**src/rtl/riscv_seq_ctrl.sv**
```systemverilog
// Instruction sequencer: fetches from instruction memory, issues one word at a
// time to the datapath and retires it on dp_done; stops on an all-zero word.
module riscv_seq_ctrl #(
    parameter int unsigned      WIDTH    = 32,
    parameter logic [WIDTH-1:0] RESET_PC = 32'h0000_0000
) (
    input  logic             clk,
    input  logic             rst,
    input  logic             run,
    output logic             imem_req,
    output logic [WIDTH-1:0] imem_addr,
    input  logic             imem_ack,
    input  logic [WIDTH-1:0] imem_rdata,
    output logic [WIDTH-1:0] instr_out,
    output logic             instr_valid,
    input  logic             dp_done,
    input  logic             dp_redirect,
    input  logic [WIDTH-1:0] dp_target,
    output logic             halted,
    output logic [31:0]      retired
);

    typedef enum logic [2:0] {
        IDLE,
        FETCH,
        ISSUE,
        EXEC,
        HALT
    } state_t;

    localparam logic [WIDTH-1:0] PC_STEP    = WIDTH'(4);
    localparam logic [WIDTH-1:0] ALIGN_MASK = ~WIDTH'(3);

    state_t           state_q, state_d;
    logic [WIDTH-1:0] pc_q, pc_d;
    logic [WIDTH-1:0] instr_q, instr_d;
    logic             req_q, req_d;
    logic             valid_q, valid_d;
    logic             halted_q, halted_d;
    logic [31:0]      ret_q, ret_d;

    always_ff @(posedge clk or negedge rst) begin
        if (!rst) begin
            state_q  <= IDLE;
            pc_q     <= RESET_PC;
            instr_q  <= '0;
            req_q    <= 1'b0;
            valid_q  <= 1'b0;
            halted_q <= 1'b0;
            ret_q    <= '0;
        end else begin
            state_q  <= state_d;
            pc_q     <= pc_d;
            instr_q  <= instr_d;
            req_q    <= req_d;
            valid_q  <= valid_d;
            halted_q <= halted_d;
            ret_q    <= ret_d;
        end
    end

    // Outputs are computed one state ahead so every port comes straight from a flop.
    always_comb begin
        state_d  = state_q;
        pc_d     = pc_q;
        instr_d  = instr_q;
        req_d    = 1'b0;
        valid_d  = 1'b0;
        halted_d = halted_q;
        ret_d    = ret_q;
        unique case (state_q)
            IDLE: begin
                if (run) begin
                    state_d = FETCH;
                    req_d   = 1'b1;
                end
            end
            FETCH: begin
                req_d = 1'b1;
                if (imem_ack) begin
                    instr_d = imem_rdata;
                    req_d   = 1'b0;
                    if (imem_rdata == '0) begin
                        state_d  = HALT;
                        halted_d = 1'b1;
                    end else begin
                        state_d = ISSUE;
                        valid_d = 1'b1;
                    end
                end
            end
            ISSUE: begin
                state_d = EXEC;
            end
            EXEC: begin
                if (dp_done) begin
                    ret_d = ret_q + 32'd1;
                    pc_d  = dp_redirect ? (dp_target & ALIGN_MASK) : (pc_q + PC_STEP);
                    if (run) begin
                        state_d = FETCH;
                        req_d   = 1'b1;
                    end else begin
                        state_d = IDLE;
                    end
                end
            end
            HALT: begin
                halted_d = 1'b1;
            end
            default: begin
                state_d = IDLE;
            end
        endcase
    end

    assign imem_req    = req_q;
    assign imem_addr   = pc_q;
    assign instr_out   = instr_q;
    assign instr_valid = valid_q;
    assign halted      = halted_q;
    assign retired     = ret_q;

endmodule

```
**config.mk**
```make
export PLATFORM = ihp-sg13g2
export DESIGN_NAME = riscv_seq_ctrl
export DESIGN_NICKNAME = d
export VERILOG_FILES = /design/src/rtl/riscv_seq_ctrl.sv
export SDC_FILE = /design/constraint.sdc
export NUM_CORES = 1
export LEC_CHECK = 0
export BUFFER_PORTS_ARGS = -buffer_cell sg13g2_buf_2
export CAP_MARGIN = 20
export CELL_PAD_IN_SITES_DETAIL_PLACEMENT = 0
export CELL_PAD_IN_SITES_GLOBAL_PLACEMENT = 2
export CORE_MARGIN = 18
export CORE_UTILIZATION = 37
export CTS_CLUSTER_SIZE = 7
export DETAILED_ROUTE_END_ITERATION = 12
export HOLD_SLACK_MARGIN = 0.06
export PLACE_DENSITY = 0.95
export RECOVER_POWER = 25
export REMOVE_ABC_BUFFERS = 1
export SLEW_MARGIN = 20
export SYNTH_ARGS = -nofsm -noshare
export SYNTH_HDL_FRONTEND = slang
export SYNTH_SLANG_ARGS = --single-unit
```
**constraint.sdc**
```tcl
create_clock -name clk -period 2.75 [get_ports clk]
set_clock_uncertainty 0.2 [all_clocks]
set_input_delay 0.1375 -clock clk [delete_from_list [all_inputs] [get_ports clk]]
set_output_delay 0.1375 -clock clk [all_outputs]
set_load 0.1 [all_outputs]
```
==> results of run 1 <==
==> state kept, by name, summed over array words and instances (netlist names) <==
register     cells
imem_req         1
halted           1
state_q          3
instr_valid      1
instr_out       32
retired         32
imem_addr       30
==> logic make-up after synthesis <==
kind of cell,after synthesis
xor gates and xnor gates,32
AOI/OAI and AO/OA,77
and+or+nand+nor,195
DFF,100
buffers and inverters,63
other,1
muxes,32
==> metrics by stage <==
step,power (mW),hold WS [ps],area [sq um],std cells,util
3_3_place_gp,5.60,74.3,10500,678,0.437
4_1_cts,7.10,85.4,12600,783,0.522
5_1_grt,7.26,95.7,12500,783,0.518
3_5_place_dp,5.64,76.3,10500,679,0.437
6_report,7.00,79.1,12500,783,0.518
2_1_floorplan,4.98,34.5,8700,467,-
==> layer usage <==
layer / global-route usage / vias to the layer above / wire length (um)
Metal1: - / 2394 / -
Metal2: 0.209 / 2146 / 12100
Metal3: 0.122 / 83 / 9540
Metal4: 0.000851 / 0 / 543
Metal5: 0 / - / 0
==> final timing paths <==
check,depth (start not counted),slack (ps),to
max,9,630,imem_addr[13]
min,1,80,halted
max reg2reg,7,680,imem_addr[13]
min reg2reg,1,80,halted
max in group asynchronous,5,1230,imem_addr[6]
min in group asynchronous,2,330,instr_out[21]
==> placed cells by master, fill, tap and decap left out <==
| master | count |
|---|---|
| xnor2_1 | 19 |
| tielo | 2 |
| a221oi_1 | 6 |
| buf_4 | 1 |
| dfrbpq_1 | 100 |
| mux2_1 | 32 |
| nand4_1 | 18 |
| a22oi_1 | 10 |
| nand3_1 | 22 |
| buf_16 | 16 |
| nor2b_1 | 3 |
| and4_1 | 6 |
| dlygate4sd3_1 | 75 |
| and2_1 | 8 |
| nand3b_1 | 5 |
| nor2_1 | 29 |
| buf_1 | 100 |
| or2_1 | 7 |
| xor2_1 | 13 |
| a21o_1 | 3 |
| nand2b_1 | 10 |
| inv_1 | 41 |
| or2_2 | 1 |
| nand2_1 | 30 |
| buf_2 | 111 |
| buf_8 | 1 |
| nor4_1 | 20 |
| nor4_2 | 1 |
| nand2_2 | 1 |
| o21ai_1 | 39 |
| and3_1 | 4 |
| nor3_1 | 28 |
| a21oi_1 | 19 |
| or3_1 | 2 |
==> final cells by class <==
type                    instances  share of cell area
repair buffers                287               0.238
tie cells                       2             0.00116
inverters                      29              0.0126
flip-flops and latches        100               0.392
multi-input cells             336               0.290
clock buffers                  17              0.0600
clock inverters                12             0.00523
==> what timing repair did <==
action | in CTS | in global routing
endpoints found under the hold margin | 77 | 0
hold buffers | 75 | 0
endpoints found under the setup margin | 0 | 0
==> worst max-delay path, stage by stage <==
cell and delay (ps):
dlygate4sd3_1 370, buf_2 100, nand2_1 130, or2_1 250, buf_1 190, nor3_1 110
dlygate4sd3_1 400, nor3_1 40, dlygate4sd3_1 370
==> report_power, final <==
| group | switching [mW] | total, mW | internal (mW) |
|---|---|---|---|
| logic | 2.14 | 2.79 | 0.648 |
| clock network | 0.450 | 1.33 | 0.883 |
| registers | 0.274 | 2.88 | 2.61 |
| total | 2.86 | 7.00 | 4.14 |
==> impl_results.md, run 1 <==
* Worst Hold Class: reg -> reg
* Port buffer count at 164
* Setup crit end kind: register
* Peak supply drop at 0.00758 V
* Synth cell types at 32
* Reg clk slew, reported paths at 30 ps
* Post-synthesis area per instance at 18.0 sq um
* Multi-input gate area at 3630 sq um
* Global route total overflow at 0
* Ys flop type: dfrbpq_1
* Post-synthesis simple-gate area fraction at 0.202
* Slew Limit Fails at 0
* Largest net degree at the start of global routing at 17
* Area fraction in compound gates after synthesis at 0.0845
* Die ar. at 36800 sq um
* Die X at 192 um
* Wirelength per Cell at 28.3 um
* FF+latch area at 4900 sq um
* Worst setup SP type: primary input
* Worst-Margin Slew at 452 ps
* First-pass DRT Iterations at 5
* Mux cell area share after synthesis at 0.0645
* Critical Path RT at 2730 ps
* Critical path peak fanout at 8
* Post-synthesis cell count at 500
* Layout cell share with drive strength beyond 1 at 0.169
* Failing checks: max-fanout violations
* FF-to-FF Start: state_q[0]
* Yosys reg bits at 100
* CP Class: in -> reg
* IO Count at 169
* CTS root buffer: buf_8
* Unrepaired setup endpoints after global routing: false
* Max-fanout violation count at 1
* Most numerous cell in the Yosys netlist: dfrbpq_1
* Xor/xnor cell area share of the yosys netlist at 0.0516
* Fin. Hold Viols at 0
* Status: finished, violations left
* First DRT Iteration DRCs at 212
* Fin nets at 843
* Total number of vias at 4623
* Initial antenna violation count at 0
* Total track usage at 0.0806
* Fin worst setup slack at 632 ps
* Rel. slew slack at 0.820
* Commonest cells in the synthesized netlist: dfrbpq_1 (100), o21ai_1 (39), mux2_1 (32)
* Fin crit period at 2120 ps
* # setup viols final at 0
* First-pass GRT wire length at 34100 um
* Number of global-route vias before repair at 4753
* Placer Congestion at 0.521
* Setup TNS at 0 ps
* Starting Density at 0.373
* Fmax at 472 MHz
* Largest family of logic cells by synthesized area: simple AND/OR/NAND/NOR gates
* Largest cells by area after synthesis: dfrbpq_1 (54%), mux2_1 (6.5%), o21ai_1 (3.9%), xnor2_1 (3.1%), nor3_1 (2.8%)
* Max-cap violation count at 0
* H-tree depth at 4
* Sequential area share after synthesis at 0.545
* Post-CTS setup buffers at 0
* Critical path startpoint: dp_done
* Clock latency reported for the late side of the worst-skew pair at 290 ps
* Std cell rows at 41
* LEAKAGE at 817 nW
* Post-DP HPWL at 16500 um
* Fin crit share at 0.770
* Resized Gates After CTS at 0
* WP data arrival at 2090 ps
* Area share of the leading cell type in the synthesized netlist at 0.545
* Clock Sinks at 100
* Clock Path Buffers at 2
* Number of remaining DRC errors at 0
* Place WS at 918 ps
* Hold wc startpoint: halted
* Die height at 192 um
* Syn. warnings at 1
* Antenna cell count at 0
* Area leader, netlist: dfrbpq_1
* Synthesized area at 9000 sq um
* Area Overhead vs Synth at 38.8%
* Core region area at 24100 sq um
* Pwr Density at 561 nW/um^2
* Fillers at 1363
* CTS tree: built
* CTS buffer count at 17
* TAP cells at 0
* Final antenna-violating net count at 0
* Vias/cell at 5.90
* Post-Route WL at 22200 um
(Power assumes the default switching activity.)
==> inputs of run 2 (changes only) <==
Settings changed: ABC_AREA set to 1, CORE_UTILIZATION 37 to 33, PLACE_DENSITY 0.95 to 0.88.
Clock period 2.75 ns to 1.96 ns, I/O delays scaled along.
==> impl_results.md, run 2 <==
* Clock Path Buffers at 2 (unchanged)
* Worst path slowest cell: dfrbpq_1
* Clock latency reported for the late side of the worst-skew pair at 300 ps (about the same)
* Most frequent cells in the layout: buf_1 (190), buf_2 (138), dfrbpq_1 (99), dlygate4sd3_1 (76), inv_1 (62)
* Post-synthesis area per instance at 17.8 sq um (-1.0%)
* Starting Density at 0.340 (-0.0337)
* Commonest non-fill, non-tap cell in the layout: buf_1
* Hold depth at 1 (unchanged)
* Peak supply drop at 0.00633 V (-17%)
* Number of global-route vias before repair at 5384 (+13%)
* H-tree depth at 4 (unchanged)
* Worst-Margin Slew at 436 ps (-16.3 ps)
* Status: finished, violations left
* Ys flop type: dfrbpq_1
* Multi-input gate area at 3450 sq um (-4.9%)
* Vias/cell at 5.25 (-11%)
* Post-DP HPWL at 16200 um (-1.4%)
* Fin worst setup slack at -363 ps (-995 ps)
* Die X at 199 um (+3.6%)
* Fin crit period at 2320 ps
* Total number of vias at 4776 (+3.3%)
* Placer Congestion at 0.575 (+10%)
* Fin cells at 909 (+16%)
* Final antenna-violating net count at 0 (unchanged)
* First-pass DRT Iterations at 4 (-1)
* Synth cell types at 29 (-9.4%)
* Buf+Inv Stages, Crit Path at 2 (-3)
* Worst setup SP type: register
* First-pass GRT wire length at 36000 um (+5.8%)
* Setup crit end kind: register
* Port buffer count at 164 (unchanged)
* WP data arrival at 2310 ps (+220 ps)
* Peak per-stage delay on the critical path at 180 ps (-220 ps)
* Placed Cells incl. Taps at 743 (+9.4%)
* Global route total overflow at 0 (unchanged)
* R2R cell count at 17 (+10)
* Layout cell share with drive strength beyond 1 at 0.228 (+0.0591)
* # setup viols final at 25 (+25)
* Crit path max-delay family: simple AND/OR/NAND/NOR gates
* TAP cells at 0 (unchanged)
* Fin. Hold Viols at 0 (unchanged)
* Die height at 199 um (+3.6%)
* Commonest cells in the synthesized netlist: dfrbpq_1 (100), nand2_1 (56), inv_1 (55)
* Yosys reg bits at 100 (unchanged)
* Number of remaining DRC errors at 0 (unchanged)
* Slew Limit Fails at 0 (unchanged)
* Core region area at 25800 sq um (+6.9%)
* First DRT Iteration DRCs at 298 (+41%)
* Most numerous cell in the Yosys netlist: dfrbpq_1
* Crit path depth at 17 (+8)
* Max-fanout violation count at 1 (unchanged)
* Syn. warnings at 1 (unchanged)
* Total track usage at 0.0799 (-0.000715)
* Pwr Density at 775 nW/um^2 (+38%)
* Area share of the leading cell type in the synthesized netlist at 0.560 (+0.0156)
* Setup TNS at -6180 ps (-6180 ps)
* Largest cells by area after synthesis: dfrbpq_1 (56%), mux2_1 (6.6%), o21ai_1 (4.9%), nand2_1 (4.6%), xnor2_1 (4.5%)
* Clock Sinks at 100 (unchanged)
* CTS tree: built
* Synthesized area at 8750 sq um (-2.8%)
* Rel. slew slack at 0.826 (+0.00652)
* Antenna cell count at 0 (unchanged)
* LEAKAGE at 865 nW (+5.9%)
* Reg clk slew, reported paths at 30 ps (about the same)
* Unrepaired setup endpoints after global routing: true
* Initial antenna violation count at 0 (unchanged)
* Fillers at 1486 (+9.0%)
* Most frequent CP cell: nor3_2
* CP Class: reg -> reg
* Critical path peak fanout at 8 (unchanged)
* Fin crit share at 1.19
* Largest net degree at the start of global routing at 17 (unchanged)
* Max-cap violation count at 0 (unchanged)
* Std cell rows at 42 (+2.4%)
* Area Overhead vs Synth at 53.7%
* CTS buffer count at 17 (unchanged)
* FF+latch area at 4900 sq um (about the same)
* Fmax at 430 MHz
* Die ar. at 39500 sq um (+7.3%)
* Worst Hold Class: reg -> reg
* Post-synthesis cell count at 491 (-1.8%)
* Fin nets at 969 (+15%)
* Critical Path RT at 1950 ps (-780 ps)
* Post-Route WL at 22400 um (+0.87%)
* Area leader, netlist: dfrbpq_1
* Wirelength per Cell at 24.6 um (-13%)
* CTS root buffer: buf_8
* Sequential area share after synthesis at 0.560 (+0.0156)
* IO Count at 169 (unchanged)
* Failing checks: max-fanout violations, negative setup slack
* CP Cell Sequence: nand3_1, buf_1, nor3_2, nand4_1, nor3_2, nand4_1, nor3_2, nand4_1, nor3_2, nand4_1, nor3_2, buf_8, nand3_1, nand2_1, nand3_1, nand2_1, nand2_1
run 2: changes by cell type after synthesis, sizes merged, moves of 8 or more:
cell,delta
or2,-8
nand4,-9
inv,+27
nor4,-9
nand2,+28
a21oi,+15
buf,-14
nor2b,+8
o21ai,+8
xnor2,+8
nand3,-8
run 2: cells by family (layout without fill, tap and decap cells):
logic type | Yosys count | after routing | share of synthesized area
simple gates | 159 | 159 | 0.162
flops | 100 | 100 | 0.560
compound gates | 87 | 87 | 0.0917
buf+inv | 76 | 493 | 0.0589
xor+xnor | 35 | 35 | 0.0581
mux | 33 | 33 | 0.0687
other cells | 1 | 2 | 0.000830
run 2: area by class of cell:
class	instances	share of cell area
tie	2	0.00108
multi-input combinational	314	0.257
sequential	100	0.365
timing repair buffer	408	0.294
clock buffer	17	0.0557
clock inverter	12	0.00486
inverter	56	0.0235
run 2: timing repair:
| item | in CTS | in global routing |
|---|---|---|
| hold endpoints to repair | 81 | 0 |
| pin swaps | 8 | 16 |
| setup endpoints to repair | 23 | 38 |
| hold buffers | 76 | 0 |
| setup buffers | 112 | 16 |
| gates resized for setup | 27 | 21 |
run 2: worst paths after layout:
| path | startpoint | end | slack, ps |
|---|---|---|---|
| worst max-delay path | imem_addr[3] | imem_addr[31] | -360 |
| worst min-delay path | halted | halted | 90 |
| worst max register to register | imem_addr[3] | imem_addr[31] | -360 |
| worst min register to register | halted | halted | 90 |
| max in group asynchronous | rst | retired[4] | 720 |
| min in group asynchronous | rst | instr_out[0] | 450 |
run 2: power breakdown:
group,switching [mW],internal (mW)
clock,0.626,1.24
sequential,0.333,3.77
combinational,3.32,1.13
total,4.28,6.14
run 2: per-layer routing:
layer	track usage	vias to the layer above	routed length, um
Metal5	0	-	18
Metal3	0.120	97	9470
Metal4	0.00731	2	672
Metal2	0.202	2122	12200
Metal1	-	2555	-
run 2: stage by stage:
stage,instance area [sq um],hold slack (ps),util,power (mW),setup slack [ps]
5_1_grt,13400,111,0.522,10.8,-581
4_1_cts,13800,98.2,0.535,10.6,-409
3_5_place_dp,10800,84.6,0.421,8.39,-555
6_report,13400,90.1,0.522,10.4,-363
3_3_place_gp,10800,78.1,0.421,8.34,-469
2_1_floorplan,8540,-4.99,-,7.37,-1270
==> inputs of run 3 (changes only) <==
Settings changed: BUFFER_PORTS_ARGS -buffer_cell sg13g2_buf_2 to not set, CORE_UTILIZATION 33 to 38, DONT_BUFFER_PORTS set to 1, PLACE_DENSITY 0.88 to 0.85.
==> impl_results.md, run 3 (synthesis results as in run 2) <==
* First-pass GRT wire length at 33600 um (-6.7%)
* CTS tree: built
* Critical Path RT at 1920 ps (-30 ps)
* Total track usage at 0.0834 (+0.00346)
* Global route total overflow at 0 (unchanged)
* Std cell rows at 39 (-7.1%)
* Setup crit end kind: register
* Critical path peak fanout at 2 (-6)
* Failing checks: max-capacitance violations, max-fanout violations, negative setup slack
* Fin crit share at 1.23 (+0.0460)
* Worst setup SP type: register
* Final antenna-violating net count at 0 (unchanged)
* Post-DP HPWL at 14700 um (-9.5%)
* First-pass DRT Iterations at 4 (unchanged)
* Fin worst setup slack at -454 ps (-90.1 ps)
* Initial antenna violation count at 0 (unchanged)
* Total number of vias at 4332 (-9.3%)
* # setup viols final at 30 (+20%)
* Peak supply drop at 0.0133 V (+110%)
* Status: finished, violations left
* Multi-input gate area at 3510 sq um (+1.6%)
* Commonest non-fill, non-tap cell in the layout: buf_1
* IO Count at 169 (unchanged)
* First DRT Iteration DRCs at 207 (-31%)
* Placer Congestion at 0.606 (+5.5%)
* Vias/cell at 5.65 (+7.5%)
* Final worst hold slack at 103 ps (+13.3 ps)
* Port buffer count at 0 (-100%)
* Number of remaining DRC errors at 0 (unchanged)
* Die height at 188 um (-5.6%)
* Fin util at 0.554 (+0.0322)
* Worst Hold Class: reg -> reg
* Fillers at 1150 (-23%)
* Slew Limit Fails at 0 (unchanged)
* Max-fanout violation count at 2 (+1)
* Die ar. at 35200 sq um (-11%)
* Clock Sinks at 100 (unchanged)
* Rel. slew slack at 0.454 (-0.373)
* LEAKAGE at 725 nW (-16%)
* Number of global-route vias before repair at 4646 (-14%)
* Most frequent CP cell: buf_1
* CTS buffer count at 17 (unchanged)
* Peak per-stage delay on the critical path at 180 ps (about the same)
* Layout cell share with drive strength beyond 1 at 0.123 (-0.105)
* Area Overhead vs Synth at 41.2%
* Wirelength per Cell at 29.0 um (+18%)
* Fin crit period at 2410 ps (+90.1 ps)
* CP Class: reg -> reg
* Post-Route WL at 22300 um (-0.49%)
* Reg clk slew, reported paths at 30 ps (about the same)
* Largest net degree at the start of global routing at 101 (+84)
* Core region area at 22300 sq um (-13%)
* Max-cap violation count at 1 (+1)
* Worst path slowest cell: dfrbpq_2
* Starting Density at 0.392 (+0.0528)
* Clock Path Buffers at 2 (unchanged)
* Fin nets at 827 (-15%)
* Fin. Hold Viols at 0 (unchanged)
* Die X at 188 um (-5.6%)
* Fmax at 414 MHz (-3.7%)
* WP data arrival at 2370 ps (+60 ps)
* Antenna cell count at 0 (unchanged)
* Pwr Density at 820 nW/um^2 (+5.8%)
* Clock latency reported for the late side of the worst-skew pair at 300 ps (about the same)
* TAP cells at 0 (unchanged)
* Worst-Margin Slew at 1370 ps (+934 ps)
* Unrepaired setup endpoints after global routing: true
* FF+latch area at 4900 sq um (unchanged)
* Most frequent cells in the layout: buf_1 (163), dfrbpq_1 (99), dlygate4sd3_1 (83), inv_1 (64), o21ai_1 (47)
* CTS root buffer: buf_8
* H-tree depth at 4 (unchanged)
-- run 3: cell types whose count changed in the layout (fill, tap and decap cells not counted), sizes merged --
cell,delta
buf,-149
dlygate4sd3,+7
-- run 3: worst max-delay path: cells and delay by family (launching register included) --
family	cells	cell delay, ps
XOR/XNOR	1	100
buffers and inverters	13	850
AND/OR/NAND/NOR	11	930
flip-flops	1	180
-- run 3: layout make-up --
type	count	share of cell area
Clock buffer	17	0.0607
Clock inverter	12	0.00529
Inverter	56	0.0253
Multi-Input combinational cell	314	0.284
Sequential cell	100	0.397
Tie cell	2	0.00118
Timing Repair Buffer	266	0.227
-- run 3: timing repair --
action | CTS | global route
hold buffers | 77 | 7
setup buffers | 73 | 40
setup endpoints to repair | 25 | 37
endpoints found under the hold margin | 179 | 105
resized for setup | 25 | 38
pin swaps | 4 | 15
-- run 3: path summary, 6_finish.rpt --
path | to | depth (start not counted) | start | slack [ps]
worst max register to register | retired[16] | 25 | state_q[2] | -450
worst min register to register | retired[21] | 1 | retired[21] | 100
max in group asynchronous | imem_addr[13] | 2 | rst | 140
worst max-delay path | retired[16] | 25 | state_q[2] | -450
min in group asynchronous | retired[16] | 2 | rst | 1350
worst min-delay path | retired[21] | 1 | retired[21] | 100
-- run 3: metrics by stage --
step           std cells  cell area (sq um)  TNS, ps  power [mW]  setup WS, ps
6_report             767              12400    -7480        10.1          -454
5_1_grt              767              12400   -14010        10.5          -627
4_1_cts              770              12100    -9060        10.0          -432
3_5_place_dp         595               9460    -6590        7.95          -559
3_3_place_gp         595               9460    -5440        7.89          -470
2_1_floorplan        472               8540   -27450        7.37         -1270
-- run 3: per-layer routing --
metal / global-route usage / routed length, um / share of wire / up-vias
Metal2: 0.206 / 12000 / 0.54 / 2006
Metal1: - / - / - / 2263
Metal5: 0 / 0 / 0 / -
Metal4: 0.00151 / 323 / 0.014 / 0
Metal3: 0.134 / 10000 / 0.45 / 63
-- run 3: where the power goes --
group,total [mW],switching (mW),internal (mW)
clock,1.87,0.628,1.24
combinational,2.94,2.05,0.890
sequential,5.32,1.54,3.78
